===== config.mk =====
export PLATFORM = asap7
export DESIGN_NAME = rs_array
export DESIGN_NICKNAME = d
export VERILOG_FILES = /design/src/rtl/rs_array.sv
export SDC_FILE = /design/constraint.sdc
export NUM_CORES = 1
export LEC_CHECK = 0
export BUFFER_PORTS_ARGS = -buffer_cell BUFx2_ASAP7_75t_R
export CAP_MARGIN = 20
export CORE_MARGIN = 1
export CORE_UTILIZATION = 30
export CORNER = TC
export DETAILED_ROUTE_END_ITERATION = 6
export PLACE_DENSITY = 0.46
export SYNTH_ARGS = -nofsm -noshare
export SYNTH_HDL_FRONTEND = slang
export SYNTH_SLANG_ARGS = --single-unit
export TNS_END_PERCENT = 100

===== constraint.sdc =====
# times in ps, capacitances in fF
create_clock -name clk -period 2810 [get_ports clk]
set_clock_uncertainty 5 [all_clocks]
set_input_delay 281 -clock clk [delete_from_list [all_inputs] [get_ports clk]]
set_output_delay 281 -clock clk [all_outputs]
set_load 5 [all_outputs]

===== src/rtl/rs_array.sv =====
// rs_array: multi-entry Tomasulo reservation station with CDB snooping and one dispatch per cycle.
// Define RS_AGE_ORDER_EN to dispatch the oldest ready entry instead of the lowest-index one.
module rs_array #(
  parameter int DEPTH    = 4,
  parameter int DATA_W   = 32,
  parameter int TAG_W    = 4,
  parameter int OP_W     = 3,
  parameter int TAG_BASE = 1
) (
  input  logic                       clk,
  input  logic                       rst,
  input  logic                       issue_valid,
  output logic                       issue_ready,
  input  logic [OP_W-1:0]            issue_op,
  input  logic [DATA_W-1:0]          issue_vj,
  input  logic [TAG_W-1:0]           issue_qj,
  input  logic [DATA_W-1:0]          issue_vk,
  input  logic [TAG_W-1:0]           issue_qk,
  output logic [TAG_W-1:0]           issue_tag,
  input  logic                       cdb_valid,
  input  logic [TAG_W-1:0]           cdb_tag,
  input  logic [DATA_W-1:0]          cdb_data,
  output logic                       disp_valid,
  input  logic                       disp_ready,
  output logic [OP_W-1:0]            disp_op,
  output logic [DATA_W-1:0]          disp_vj,
  output logic [DATA_W-1:0]          disp_vk,
  output logic [TAG_W-1:0]           disp_tag,
  output logic [$clog2(DEPTH+1)-1:0] occupancy,
  output logic                       full,
  output logic                       empty
);
  localparam int IDX_W = $clog2(DEPTH);
  localparam int OCC_W = $clog2(DEPTH + 1);

  typedef struct packed {
    logic              valid;
    logic [OP_W-1:0]   op;
    logic [DATA_W-1:0] vj;
    logic [DATA_W-1:0] vk;
    logic [TAG_W-1:0]  qj;
    logic [TAG_W-1:0]  qk;
  } entry_t;

  entry_t           ent_q [DEPTH];
  entry_t           ent_d [DEPTH];
  logic [DEPTH-1:0] ready;
  logic [IDX_W-1:0] free_idx;
  logic [IDX_W-1:0] sel_idx;
  logic [OCC_W-1:0] occ;
  logic             issue_fire;
  logic             disp_fire;
  logic             bypass_j;
  logic             bypass_k;

  always_comb begin
    free_idx = '0;
    occ      = '0;
    ready    = '0;
    for (int i = DEPTH - 1; i >= 0; i--) begin
      if (!ent_q[i].valid) free_idx = IDX_W'(i);
      occ      = occ + OCC_W'(ent_q[i].valid);
      ready[i] = ent_q[i].valid && (ent_q[i].qj == '0) && (ent_q[i].qk == '0);
    end
  end

  assign occupancy   = occ;
  assign full        = (occ == OCC_W'(DEPTH));
  assign empty       = (occ == '0);
  assign issue_ready = !full;
  assign issue_tag   = full ? '0 : (TAG_W'(TAG_BASE) + TAG_W'(free_idx));
  assign issue_fire  = issue_valid && issue_ready;
  assign disp_valid  = |ready;
  assign disp_fire   = disp_valid && disp_ready;

`ifdef RS_AGE_ORDER_EN
  logic [IDX_W-1:0] age_q [DEPTH];
  logic [IDX_W-1:0] age_d [DEPTH];
  logic [IDX_W-1:0] best_age;
  logic             sel_found;

  // Oldest ready entry wins; strict compare keeps ties on the lowest index.
  always_comb begin
    sel_idx   = '0;
    best_age  = '0;
    sel_found = 1'b0;
    for (int i = 0; i < DEPTH; i++) begin
      if (ready[i] && (!sel_found || age_q[i] > best_age)) begin
        sel_idx   = IDX_W'(i);
        best_age  = age_q[i];
        sel_found = 1'b1;
      end
    end
  end

  always_comb begin
    for (int i = 0; i < DEPTH; i++) begin
      age_d[i] = age_q[i];
      if (issue_fire) begin
        if (free_idx == IDX_W'(i)) begin
          age_d[i] = '0;
        end else if (ent_q[i].valid && (age_q[i] != '1)) begin
          age_d[i] = age_q[i] + 1'b1;
        end
      end
    end
  end

  always_ff @(posedge clk or posedge rst) begin
    if (rst) begin
      for (int i = 0; i < DEPTH; i++) age_q[i] <= '0;
    end else begin
      for (int i = 0; i < DEPTH; i++) age_q[i] <= age_d[i];
    end
  end
`else
  always_comb begin
    sel_idx = '0;
    for (int i = DEPTH - 1; i >= 0; i--) begin
      if (ready[i]) sel_idx = IDX_W'(i);
    end
  end
`endif

  assign disp_op  = disp_valid ? ent_q[sel_idx].op : '0;
  assign disp_vj  = disp_valid ? ent_q[sel_idx].vj : '0;
  assign disp_vk  = disp_valid ? ent_q[sel_idx].vk : '0;
  assign disp_tag = disp_valid ? (TAG_W'(TAG_BASE) + TAG_W'(sel_idx)) : '0;

  // A broadcast on the issuing cycle is forwarded so the new entry never misses its producer.
  assign bypass_j = cdb_valid && (issue_qj != '0) && (issue_qj == cdb_tag);
  assign bypass_k = cdb_valid && (issue_qk != '0) && (issue_qk == cdb_tag);

  always_comb begin
    for (int i = 0; i < DEPTH; i++) begin
      ent_d[i] = ent_q[i];
      if (ent_q[i].valid && cdb_valid && (ent_q[i].qj != '0) && (ent_q[i].qj == cdb_tag)) begin
        ent_d[i].vj = cdb_data;
        ent_d[i].qj = '0;
      end
      if (ent_q[i].valid && cdb_valid && (ent_q[i].qk != '0) && (ent_q[i].qk == cdb_tag)) begin
        ent_d[i].vk = cdb_data;
        ent_d[i].qk = '0;
      end
      if (disp_fire && (sel_idx == IDX_W'(i))) ent_d[i].valid = 1'b0;
      if (issue_fire && (free_idx == IDX_W'(i))) begin
        ent_d[i].valid = 1'b1;
        ent_d[i].op    = issue_op;
        ent_d[i].vj    = bypass_j ? cdb_data : issue_vj;
        ent_d[i].qj    = bypass_j ? '0 : issue_qj;
        ent_d[i].vk    = bypass_k ? cdb_data : issue_vk;
        ent_d[i].qk    = bypass_k ? '0 : issue_qk;
      end
    end
  end

  always_ff @(posedge clk or posedge rst) begin
    if (rst) begin
      for (int i = 0; i < DEPTH; i++) ent_q[i] <= '0;
    end else begin
      for (int i = 0; i < DEPTH; i++) ent_q[i] <= ent_d[i];
    end
  end

endmodule


# Yosys cells after proc, flatten, opt, wreduce, memory -nomap -nowiden

Index checks and enable logic that the tools add are counted.

Flip-flop bits (word level): 304
Input port bits: 116

$add $sub $neg: 5
Magnitude comparators: 1
Equality and inequality tests: 17
Muxes and demuxes: 44
Bitwise operators: 1
Reductions and logical operators: 77

Operators with widths:

| operator                                                        | count |
|---|---|
| 32-bit two-way mux                                              | 12 |
| 76-bit two-way mux                                              | 4 |
| 76-bit binary-select mux with 2-bit select                      | 1 |
| 75-bit two-way mux                                              | 2 |
| 1-bit logical AND                                               | 42 |
| 4-bit == test                                                   | 10 |
| 4-bit two-way mux                                               | 10 |
| 4-bit nonzero test                                              | 10 |
| 4-bit logical NOT                                               | 8 |
| 2-bit nonzero test                                              | 12 |
| 2-bit two-way mux                                               | 8 |
| 3-bit two-way mux                                               | 3 |
| 2-bit == test, second input constant                            | 4 |
| 1-bit by 2-bit adder with 3-bit output, first input constant    | 2 |
| 2-bit by 1-bit == test with 1-bit output, second input constant | 2 |
| 2-bit logical NOT                                               | 2 |
| 1-bit two-way mux                                               | 4 |
| 4-bit OR reduction                                              | 1 |
| 2-bit by 1-bit adder with 3-bit output                          | 1 |
| 3-bit by 1-bit adder with 3-bit output                          | 1 |
| 3-bit == test, second input constant                            | 1 |
| 3-bit >= comparator, second input constant                      | 1 |
| 3-bit logical NOT                                               | 1 |
| 2-bit NOT with 3-bit output                                     | 1 |
| 2 further kinds                                                 | 2 |

# Longest topological paths before layout

Gate-level depths: netlist of the first run.

Depth in word-level cells: 12
Depth in mapped cells: 8
Gate-level depth less buffers: 5

# Worst setup path after synthesis of the first run

Ideal clock, no wire load.

Path type: flip-flop to output port
Start: register ent_q[303] (netlist name)
End: output port disp_vj[14]
Arrival time: 317.7 ps
Slack: 2206.3 ps
Cell stages (with the launch flop): 7
Cells stage by stage: DFFASRHQNx1 BUFx2 OR5x1 BUFx2 NAND2x1 BUFx2 OAI21x1

Cells in the longest elaborated chain, start to end: 8
Elaborated cells between the ends (all ways): 9
Those cells by class: mux: 5; bitwise: 1; reduce/logical: 3

Ends and longest elaborated chain:

| item                                              | RTL line | source |
|---|---|---|
| 1-bit logical AND (*) (2 in series)               | 63       | `ready[i] = ent_q[i].valid && (ent_q[i].qj == '0) && (ent_q[i].qk == '0);` |
| 2-bit two-way mux                                 | 120      | `if (ready[i]) sel_idx = IDX_W'(i);` |
| 2-bit NOT with 3-bit output (not written as such) | 126      | `assign disp_vj = disp_valid ? ent_q[sel_idx].vj : '0;` |
| 76-bit binary-select mux with 2-bit select        | 126      |  |
| 75-bit two-way mux (2 in series)                  | n/a      |  |
| 32-bit two-way mux (*)                            | 126      |  |
| to (decl)                                         | 26       | `output logic [DATA_W-1:0] disp_vj,` |

Mark *: on every way between the ends. The rest lies on a longest branch, timed or not. The select of a mux whose other input is x is not followed.

# Worst setup path in the final report of the first run

Start: register ent_q[151] (netlist name)
End: output port disp_vk[2]

Cells in the longest elaborated chain, start to end: 10
Elaborated cells between the ends (all ways): 11
Those cells by class: mux: 7; bitwise: 1; reduce/logical: 3

Ends and longest elaborated chain:

| item                                                   | RTL line | source |
|---|---|---|
| 1-bit logical AND (*) (2 in series)                    | 63       |  |
| 2-bit two-way mux (3 in series)                        | 120      |  |
| 2-bit NOT with 3-bit output (not written as such)      | 127      | `assign disp_vk = disp_valid ? ent_q[sel_idx].vk : '0;` |
| 76-bit binary-select mux with 2-bit select             | 127      |  |
| 75-bit two-way mux (not written as such) (2 in series) | 127      |  |
| 32-bit two-way mux (*)                                 | 127      |  |
| to (decl)                                              | 27       | `output logic [DATA_W-1:0] disp_vk,` |

Marked as above.

==> impl_metrics.csv, run 1 <==
group,metric,value,unit
status,outcome,"finished clean",
synth,synthCells,1531,
cells_and_area,fin_nets,2047,
pwr,seqPwrFrac,36.2,%
floorplanning,rows,105,
run,maxCapViolCount,0,
worst_hold_path,worstHoldPathType,"reg -> reg",
synth,synth_flop_cell,"DFFASRHQNx1",
cells_and_area,diodes,0,
timing,rsz0062_at_grt,"no",
clocking,clock_sinks,304,
pwr,max-vdd-ir-drop,565,uV
critical_path,cp_top_family,"buffers and inverters",
detailed_routing,avgRoutedWirePerCell,3.90,um
synth,netlist_area,243,um^2
cells_and_area,regMostFlops,"ent_q",
synth,synthArstFlopShare,100,%
pwr,combPwrFrac,48.1,%
detailed_routing,routed-via-count,19700,
placement,place_hpwl,5.05,mm
cells_and_area,drive_gt1_share,33.4,%
synth,yosysUniqueCellTypes,39,
timing,fin_tns_setup,0,ps
floorplanning,initial_utilization,30.2,%
cells_and_area,multi_input_area,103,um^2
placement,gp_congestion,0.566,
clocking,max-clock-path-buffers,3,
pwr,leakage,186,nW
clocking,cts_setup_buffers,0,
pwr,p_switching,0.268,mW
critical_path,cp-start-kind,"flop",
floorplanning,die_area,929,um^2
floorplanning,io_pins,198,
clocking,cts_tree,"done",
critical_path,cp.required,2524,ps
detailed_routing,drtIter0Drc,709,
detailed_routing,drc_errors,0,
floorplanning,die_x,30.5,um
global_route,grt_max_degree,102,
pwr,swShare,39.4,%
timing,fin_crit_sh,33.7,%
floorplanning,coreArea,805,um^2
critical_path,cp-end-kind,"primary output",
cells_and_area,largest_reg_flops,304,
global_route,grt_pass1_wl,11.9,mm
cells_and_area,fillers,3822,
clocking,clockRootBuffer,"BUFx8",
detailed_routing,final_antenna_net_count,0,
synth,synth-seq-cells,304,
critical_path,max_stage_delay,128,ps
synth,yosysMostFrequentCell,"DFFASRHQNx1",
pwr,p_per_area,2460,nW/um^2
synth,netlist.area_leader.share,47.4,%
critical_path,slowest_stage,"OR5x1",
timing,fin_crit,947,ps
critical_path,crit_buf_inv,4,
timing,setup_viol,0,
synth,syn-mean-instance-area,0.159,um^2
floorplanning,fp.dieH,30.5,um
cells_and_area,final_cells,2207,
critical_path,path_cells,"INVx1 -> AND4x1 -> BUFx3 -> OR5x1 -> BUFx3 -> OAI22x1 -> AO21x1 -> BUFx2",
global_route,grt_use_total,10.7,%
placement,place_inst,2171,
synth,synth_top_cell_by_area,"DFFASRHQNx1",
cells_and_area,area_growth,13.6,%
clocking,cts.htree.levels,1,
pwr,p_clk_share,15.8,%
synth,yosysSeqAreaShare,47.4,%
clocking,clkTransAtPathRegs,16,ps
clocking,holdBufCountCts,0,
synth,synthTopCellsByCount,"304 x DFFASRHQNx1, 277 x INVx1, 256 x AO222x2",
clocking,cts-buffers-inserted,20,
critical_path,cp_common_cell,"BUFx3",
cells_and_area,regArea,115,um^2
clocking,clock_latency,94,ps
timing,drv_slew,0,
critical_path,critical_path_class,"reg -> out",
detailed_routing,first_pass_iters,4,
timing,hold_viol_final,0,
pwr,internal_power,0.412,mW
clocking,cts_resized,0,
timing,slew_headroom,10.6,%
placement,port_buffers,195,
timing,worst_pin_slew,286,ps
detailed_routing,finalWirelength,8.60,mm
global_route,first_global_vias,17000,
critical_path,cp.arrival,661,ps
global_route,grt-ovfl-total,0,
synth,synth_area_leaders,"DFFASRHQNx1 47%, AO222x2 18%, INVx1 5.0%",
detailed_routing,viasPerCell,8.94,
synth,yosysWarnings,1,
timing,fmax,1060,MHz
critical_path,cp_max_fo,39,
cells_and_area,reg.largest.list,"ent_q x304",
==> power by group through the flow <==
stage | clock [mW] | sequential (mW) | combinational (mW)
floorplan | 0 | 0.243 | 0.271
global placement | 0 | 0.249 | 0.323
detailed placement | 0 | 0.248 | 0.324
CTS | 0.108 | 0.246 | 0.325
global route | 0.112 | 0.249 | 0.339
finish | 0.107 | 0.246 | 0.327
==> metal layers <==
metal	GRT usage, %	vias to the layer above	wire length (um)
M1	-	6246	-
M4	3.36	202	970
M6	0	2	7
M3	21.0	1649	4030
M2	25.9	11600	3300
M5	2.25	4	291
M7	0	-	0
==> worst reg2reg max path: stages, from the launching register on <==
cell and delay, ps:
DFFASRHQNx1 102, INVx1 44, OR3x1 88, OAI21x1 103, BUFx3 68, AO222x2 42
==> area by class of cell <==
type | count | area share [%]
clock inverters | 6 | 0.174
repair buffers | 217 | 5.88
inverters | 277 | 4.41
tie cells | 306 | 4.85
flip-flops and latches | 304 | 41.7
multi-input cells | 804 | 37.4
clock buffers | 30 | 2.79
well taps | 263 | 2.78
==> path summary, 6_finish.rpt <==
path / start / to / slack, ps / cells past startpoint
worst max-delay path: ent_q[151]$_DFFE_PP0P_ / disp_vk[2] / 1863 / 8
worst min-delay path: ent_q[300]$_DFFE_PP0P_ / ent_q[300]$_DFFE_PP0P_ / 65 / 2
max in group asynchronous: rst / ent_q[77]$_DFFE_PP0P_ / 2207 / 5
min in group asynchronous: rst / ent_q[97]$_DFFE_PP0P_ / 204 / 2
worst max register to register: ent_q[227]$_DFFE_PP0P_ / ent_q[219]$_DFFE_PP0P_ / 2339 / 5
worst min register to register: ent_q[300]$_DFFE_PP0P_ / ent_q[300]$_DFFE_PP0P_ / 65 / 2
==> stage by stage <==
stage	setup WS [ps]	utilization, %	total power, mW	hold slack, ps	instance area, um^2
2_1_floorplan	1682	-	0.514	63.0	257
3_3_place_gp	1978	33.3	0.572	65.0	268
3_5_place_dp	1970	33.3	0.572	65.3	268
4_1_cts	1868	34.3	0.679	65.4	276
5_1_grt	1839	34.3	0.700	67.0	276
6_report	1863	34.3	0.680	65.3	276
==> cell families (layout without fill, tap and decap cells) <==
family	Yosys count	in the layout	share of synthesized area, %
DFF	304	304	47.4
other	2	306	0.0360
adders and majority gates	1	1	0.0839
AOI/OAI and AO/OA	562	562	31.7
buffers and inverters	421	530	10.1
and+or+nand+nor	207	207	8.39
xor gates and xnor gates	34	34	2.31
==> cells in the final DEF, fill, tap and decap left out, drive strengths merged, types with 11 or more instances in the layout <==
cell / netlist / final
OR3: 17 / 17
AO32: 27 / 27
AND3: 14 / 14
INV: 277 / 283
OR5: 11 / 11
AO21: 112 / 112
AO222: 256 / 256
NOR2: 26 / 26
OAI22: 34 / 34
OA21: 82 / 82
OAI21: 46 / 46
OR4: 38 / 38
XNOR2: 28 / 28
BUF: 144 / 247
DFFASRHQN: 304 / 304
NAND2: 59 / 59
AND2: 25 / 25
TIEHI: 1 / 304
(Power assumes the default switching activity.)
==> run 2: changes to the inputs <==
- clock period: 2810 -> 897 ps (I/O delays scaled with it)
==> run 2 against run 1 <==
Compared with the run above: power rose to 3.1 times the previous value; die area did not move; critical path depth down 2; combinational power grew to 3.1 times the previous value; core utilization up 0.096 points; routed wire length fell by 0.16%; register-to-register slack worse by 1900 ps; sequential share of layout area fell by 0.12 points; largest cell class unchanged; first-iteration DRC count rose by 2.7%; sequential power rose to 3.1 times the previous value; design area is 0.28% higher; setup slack worse by 1700 ps.
==> impl_metrics.csv, run 2 (synthesized netlist as in run 1, its figures left out) <==
group,metric,value,unit
timing,slew_headroom,24.7,%
global_route,grt_pass1_wl,11.8,mm
global_route,grt_use_total,10.7,%
cells_and_area,regMostFlops,"ent_q",
timing,fmax,1410,MHz
floorplanning,io_pins,198,
cells_and_area,drive_gt1_share,33.4,%
clocking,cts.htree.levels,1,
status,outcome,"finished clean",
floorplanning,rows,105,
pwr,power.total,2.13,mW
floorplanning,die_x,30.5,um
clocking,clock_sinks,304,
cells_and_area,multi_input_area,103,um^2
critical_path,cp.required,802,ps
global_route,grt_max_degree,127,
global_route,first_global_vias,16900,
detailed_routing,drtIter0Drc,728,
detailed_routing,avgRoutedWirePerCell,3.89,um
pwr,max-vdd-ir-drop,2380,uV
clocking,cts_tree,"done",
placement,port_buffers,195,
timing,worst_pin_slew,241,ps
clocking,cts_resized,0,
timing,fin_crit_sh,78.9,%
critical_path,cp-end-kind,"primary output",
cells_and_area,area_growth,13.9,%
detailed_routing,finalWirelength,8.59,mm
clocking,holdBufCountCts,0,
detailed_routing,final_antenna_net_count,0,
cells_and_area,reg.largest.list,"ent_q x304",
cells_and_area,mostFrequentLayoutCells,"304 x DFFASRHQNx1, 304 x TIEHIx1, 275 x INVx1",
placement,gp_congestion,0.561,
cells_and_area,fin_nets,2047,
worst_hold_path,worstHoldPathType,"in -> async",
clocking,clock_latency,93,ps
global_route,grt-ovfl-total,0,
cells_and_area,diodes,0,
clocking,cts_setup_buffers,0,
detailed_routing,viasPerCell,9.03,
clocking,clkTransAtPathRegs,17,ps
detailed_routing,drc_errors,0,
timing,hold_viol_final,0,
timing,rsz0062_at_grt,"no",
critical_path,cp-start-kind,"flop",
cells_and_area,regArea,115,um^2
floorplanning,die_area,929,um^2
clocking,cts-buffers-inserted,20,
floorplanning,initial_utilization,30.2,%
critical_path,critical_path_class,"reg -> out",
timing,fin_crit,708,ps
floorplanning,coreArea,805,um^2
placement,place_hpwl,4.98,mm
placement,place_inst,2170,
clocking,clockRootBuffer,"BUFx8",
critical_path,cp.arrival,613,ps
timing,setup_viol,0,
timing,fin_tns_setup,0,ps
timing,drv_slew,0,
cells_and_area,final_core_util,34.4,%
cells_and_area,largest_reg_flops,304,
cells_and_area,fillers,3832,
critical_path,cp_max_fo,39,
run,maxCapViolCount,0,
detailed_routing,first_pass_iters,4,
detailed_routing,routed-via-count,19900,
pwr,leakage,188,nW
timing,holdWs,2.14,ps
pwr,p_per_area,7700,nW/um^2
clocking,max-clock-path-buffers,3,
cells_and_area,final_cells,2206,
floorplanning,fp.dieH,30.5,um
==> run 2: changes by cell type in the layout (fill, tap and decap cells not counted), sizes merged <==
cell / previous run / this run
CKINVDC: 0 / 1
INV: 283 / 281
==> run 2: worst paths after layout <==
check	end	cells after the start	slack [ps]	start
setup / recovery	disp_vj[2]	6	189	ent_q[303]$_DFFE_PP0P_
hold / removal	ent_q[263]$_DFFE_PP0P_	2	2	rst
setup reg to reg	ent_q[218]$_DFFE_PP0P_	5	423	ent_q[227]$_DFFE_PP0P_
hold reg to reg	ent_q[225]$_DFFE_PP0P_	2	66	ent_q[225]$_DFFE_PP0P_
max in group asynchronous	ent_q[269]$_DFFE_PP0P_	3	660	rst
min in group clk	ent_q[303]$_DFFE_PP0P_	2	18	disp_ready
==> run 2: metrics by stage <==
step	worst slack (ps)	instance area, um^2
after CTS	196	277
final	189	277
after global routing	174	277
after global placement	305	268
after detailed placement	303	268
after floorplan	389	257
==> run 2: where the power goes <==
| group | switching [mW] | total [mW] | internal [mW] | leakage (nW) |
|---|---|---|---|---|
| Sequential | 0.131 | 0.769 | 0.638 | 50.9 |
| Clock | 0.155 | 0.338 | 0.182 | 12.5 |
| Combinational | 0.551 | 1.03 | 0.475 | 124 |
| Total | 0.838 | 2.13 | 1.30 | 188 |
==> run 2: critical path: stages (launching register included) <==
cell and delay (ps):
DFFASRHQNx1 107, OR5x1 57, BUFx3 45, NAND2x1 136, BUFx3 80, OAI21x1 18
BUFx2 31
==> run 2: layout make-up <==
type                       instances  share of cell area (%)
clock buffer                      30                    2.80
clock inverter                     5                   0.221
inverter                         277                    4.42
multi-input combinational        804                    37.3
sequential                       304                    41.6
tap                              263                    2.77
tie                              306                    4.83
timing repair buffer             217                    6.06
==> run 2: layer usage <==
layer  vias to the layer above  global-route usage [%]  wire (um)
M3                        1774                    20.7       3960
M1                        6244                       -          -
M4                         187                    3.23        998
M7                           -                       0          0
M6                           0                       0          0
M5                           0                    2.23        295
M2                       11700                    26.0       3340
==> run 3: changes to the inputs <==
- PLACE_DENSITY: 0.46 -> 0.48
- clock period: 897 -> 592 ps (I/O delays scaled with it)
==> run 3 against run 2 <==
Compared with the run above: via count is 2.9% higher; register-to-register slack lost 290 ps; sequential cell count stayed put; design area is 3.2% higher; global-route usage grew 0.21 points; non-clock buffer count rose by 118; die area stayed put; sequential share of layout area shrank 1.3 points; routed wire length increased by 1.8%; clock-buffer cell count rose by 1; critical path depth rose by 1; largest power group unchanged.
==> impl_metrics.csv, run 3 (synthesized netlist as in run 1, its figures left out) <==
group,metric,value,unit
cells_and_area,fillers,3868,
timing,rsz0062_at_grt,"no",
cells_and_area,final_common_cell,"BUFx2",
status,outcome,"finished clean",
placement,port_buffers,195,
timing,fin_crit_sh,95.7,%
floorplanning,fp.dieH,30.5,um
floorplanning,io_pins,198,
timing,slew_headroom,18.0,%
critical_path,path_cells,"INVx1 -> AND5x1 -> OR5x1 -> BUFx3 -> OAI22x1 -> AO21x1 -> BUFx2",
floorplanning,initial_utilization,30.2,%
timing,fin_ws,25.6,ps
cells_and_area,diodes,0,
pwr,leakage,197,nW
pwr,p_per_area,11500,nW/um^2
detailed_routing,routed-via-count,20500,
cells_and_area,final_cells,2325,
critical_path,cp_max_fo,19,
detailed_routing,drtIter0Drc,680,
timing,fin_crit,566,ps
detailed_routing,drc_errors,0,
detailed_routing,viasPerCell,8.82,
floorplanning,coreArea,805,um^2
critical_path,slowest_stage,"DFFASRHQNx1",
clocking,max-clock-path-buffers,3,
cells_and_area,drive_gt1_share,37.2,%
cells_and_area,reg.largest.list,"ent_q x304",
detailed_routing,first_pass_iters,4,
pwr,power.total,3.29,mW
clocking,cts_tree,"done",
placement,gp_congestion,0.564,
floorplanning,die_x,30.5,um
cells_and_area,largest_reg_flops,304,
detailed_routing,topRoutingLayerUsed,"M6",
detailed_routing,finalWirelength,8.74,mm
timing,drv_slew,0,
placement,place_hpwl,5.18,mm
clocking,cts-buffers-inserted,20,
clocking,cts_resized,0,
placement,place_inst,2177,
critical_path,cp.required,528,ps
cells_and_area,design_area,286,um^2
timing,fmax,1770,MHz
global_route,grt_use_total,10.9,%
global_route,grt_pass1_wl,12.1,mm
critical_path,cp-end-kind,"primary output",
timing,fin_tns_setup,0,ps
detailed_routing,wl_m3,4.15,mm
clocking,clock_latency,93,ps
critical_path,max_stage_delay,102,ps
floorplanning,rows,105,
placement,post_dp_cell_area,269,um^2
floorplanning,die_area,929,um^2
placement,preCtsSetupSlack,129,ps
clocking,clkTransAtPathRegs,17,ps
critical_path,cp-start-kind,"flop",
clocking,clockRootBuffer,"BUFx8",
critical_path,cp.arrival,502,ps
detailed_routing,wl_m4,921,um
timing,holdWs,4.20,ps
global_route,grt_max_degree,106,
cells_and_area,fin_nets,2165,
detailed_routing,final_antenna_net_count,0,
global_route,grt-ovfl-total,0,
timing,hold_viol_final,0,
pwr,max-vdd-ir-drop,3930,uV
run,maxCapViolCount,0,
cells_and_area,area_growth,17.6,%
timing,setup_viol,0,
cells_and_area,regMostFlops,"ent_q",
critical_path,critical_path_class,"reg -> out",
clocking,clock_sinks,304,
cells_and_area,mostFrequentLayoutCells,"305 x BUFx2, 304 x DFFASRHQNx1, 304 x TIEHIx1",
detailed_routing,avgRoutedWirePerCell,3.76,um
clocking,cts.htree.levels,1,
detailed_routing,m2Wirelength,3.40,mm
global_route,first_global_vias,17500,
timing,worst_pin_slew,263,ps
worst_hold_path,worstHoldPathType,"in -> reg",
critical_path,rrSetupSlack,133,ps
cells_and_area,final_core_util,35.5,%
## run 3: cell count changes in the layout (fill, tap and decap cells not counted)
cell,change
BUFx2,+108
BUFx6f,+3
BUFx24,-1
INVx5,+1
INVx3,-2
CKINVDCx8,-1
BUFx10,+2
CKINVDCx5p33,+1
BUFx3,+7
INVx6,+1
## run 3: path summary, 6_finish.rpt
path / from / end / depth (start not counted)
max: ent_q[227]$_DFFE_PP0P_ / disp_vk[26] / 7
min: cdb_data[28] / ent_q[112]$_DFFE_PP0P_ / 2
max reg2reg: ent_q[227]$_DFFE_PP0P_ / ent_q[54]$_DFFE_PP0P_ / 6
min reg2reg: ent_q[225]$_DFFE_PP0P_ / ent_q[225]$_DFFE_PP0P_ / 2
max in group asynchronous: rst / ent_q[207]$_DFFE_PP0P_ / 5
min in group asynchronous: rst / ent_q[256]$_DFFE_PP0P_ / 4
## run 3: per-layer routing
layer	vias up	track usage, %
M1	6483	-
M3	1674	21.6
M5	4	1.98
M7	-	0
M6	0	0
M2	12200	26.7
M4	196	2.70
## run 3: power by group
group / total, mW / leakage (nW) / switching, mW / internal, mW
Combinational: 1.60 / 133 / 0.851 / 0.744
Sequential: 1.17 / 50.9 / 0.200 / 0.966
Clock: 0.529 / 13.1 / 0.240 / 0.289
Total: 3.29 / 197 / 1.29 / 2.00
## run 3: repair_timing
action	CTS	global route
setup endpoints to repair	0	17
hold buffers	108	1
hold endpoints to repair	341	2
setup buffers	0	3
## run 3: area by class of cell
class	instances	area (um^2)	area share, %
Clock inverter	5	0.685	0.240
Sequential cell	304	115	40.3
Clock buffer	31	8.09	2.83
Timing Repair Buffer	335	25.3	8.86
Multi-Input combinational cell	804	103	36.1
Tap cell	263	7.67	2.68
Inverter	277	12.2	4.28
Tie cell	306	13.4	4.68
## run 3: worst max-delay path: cells and delay by family, from the launching register on
family | cells | cell delay (ps)
AOI/OAI and AO/OA | 2 | 57
DFF | 1 | 102
and+or+nand+nor | 2 | 95
buffers and inverters | 3 | 124
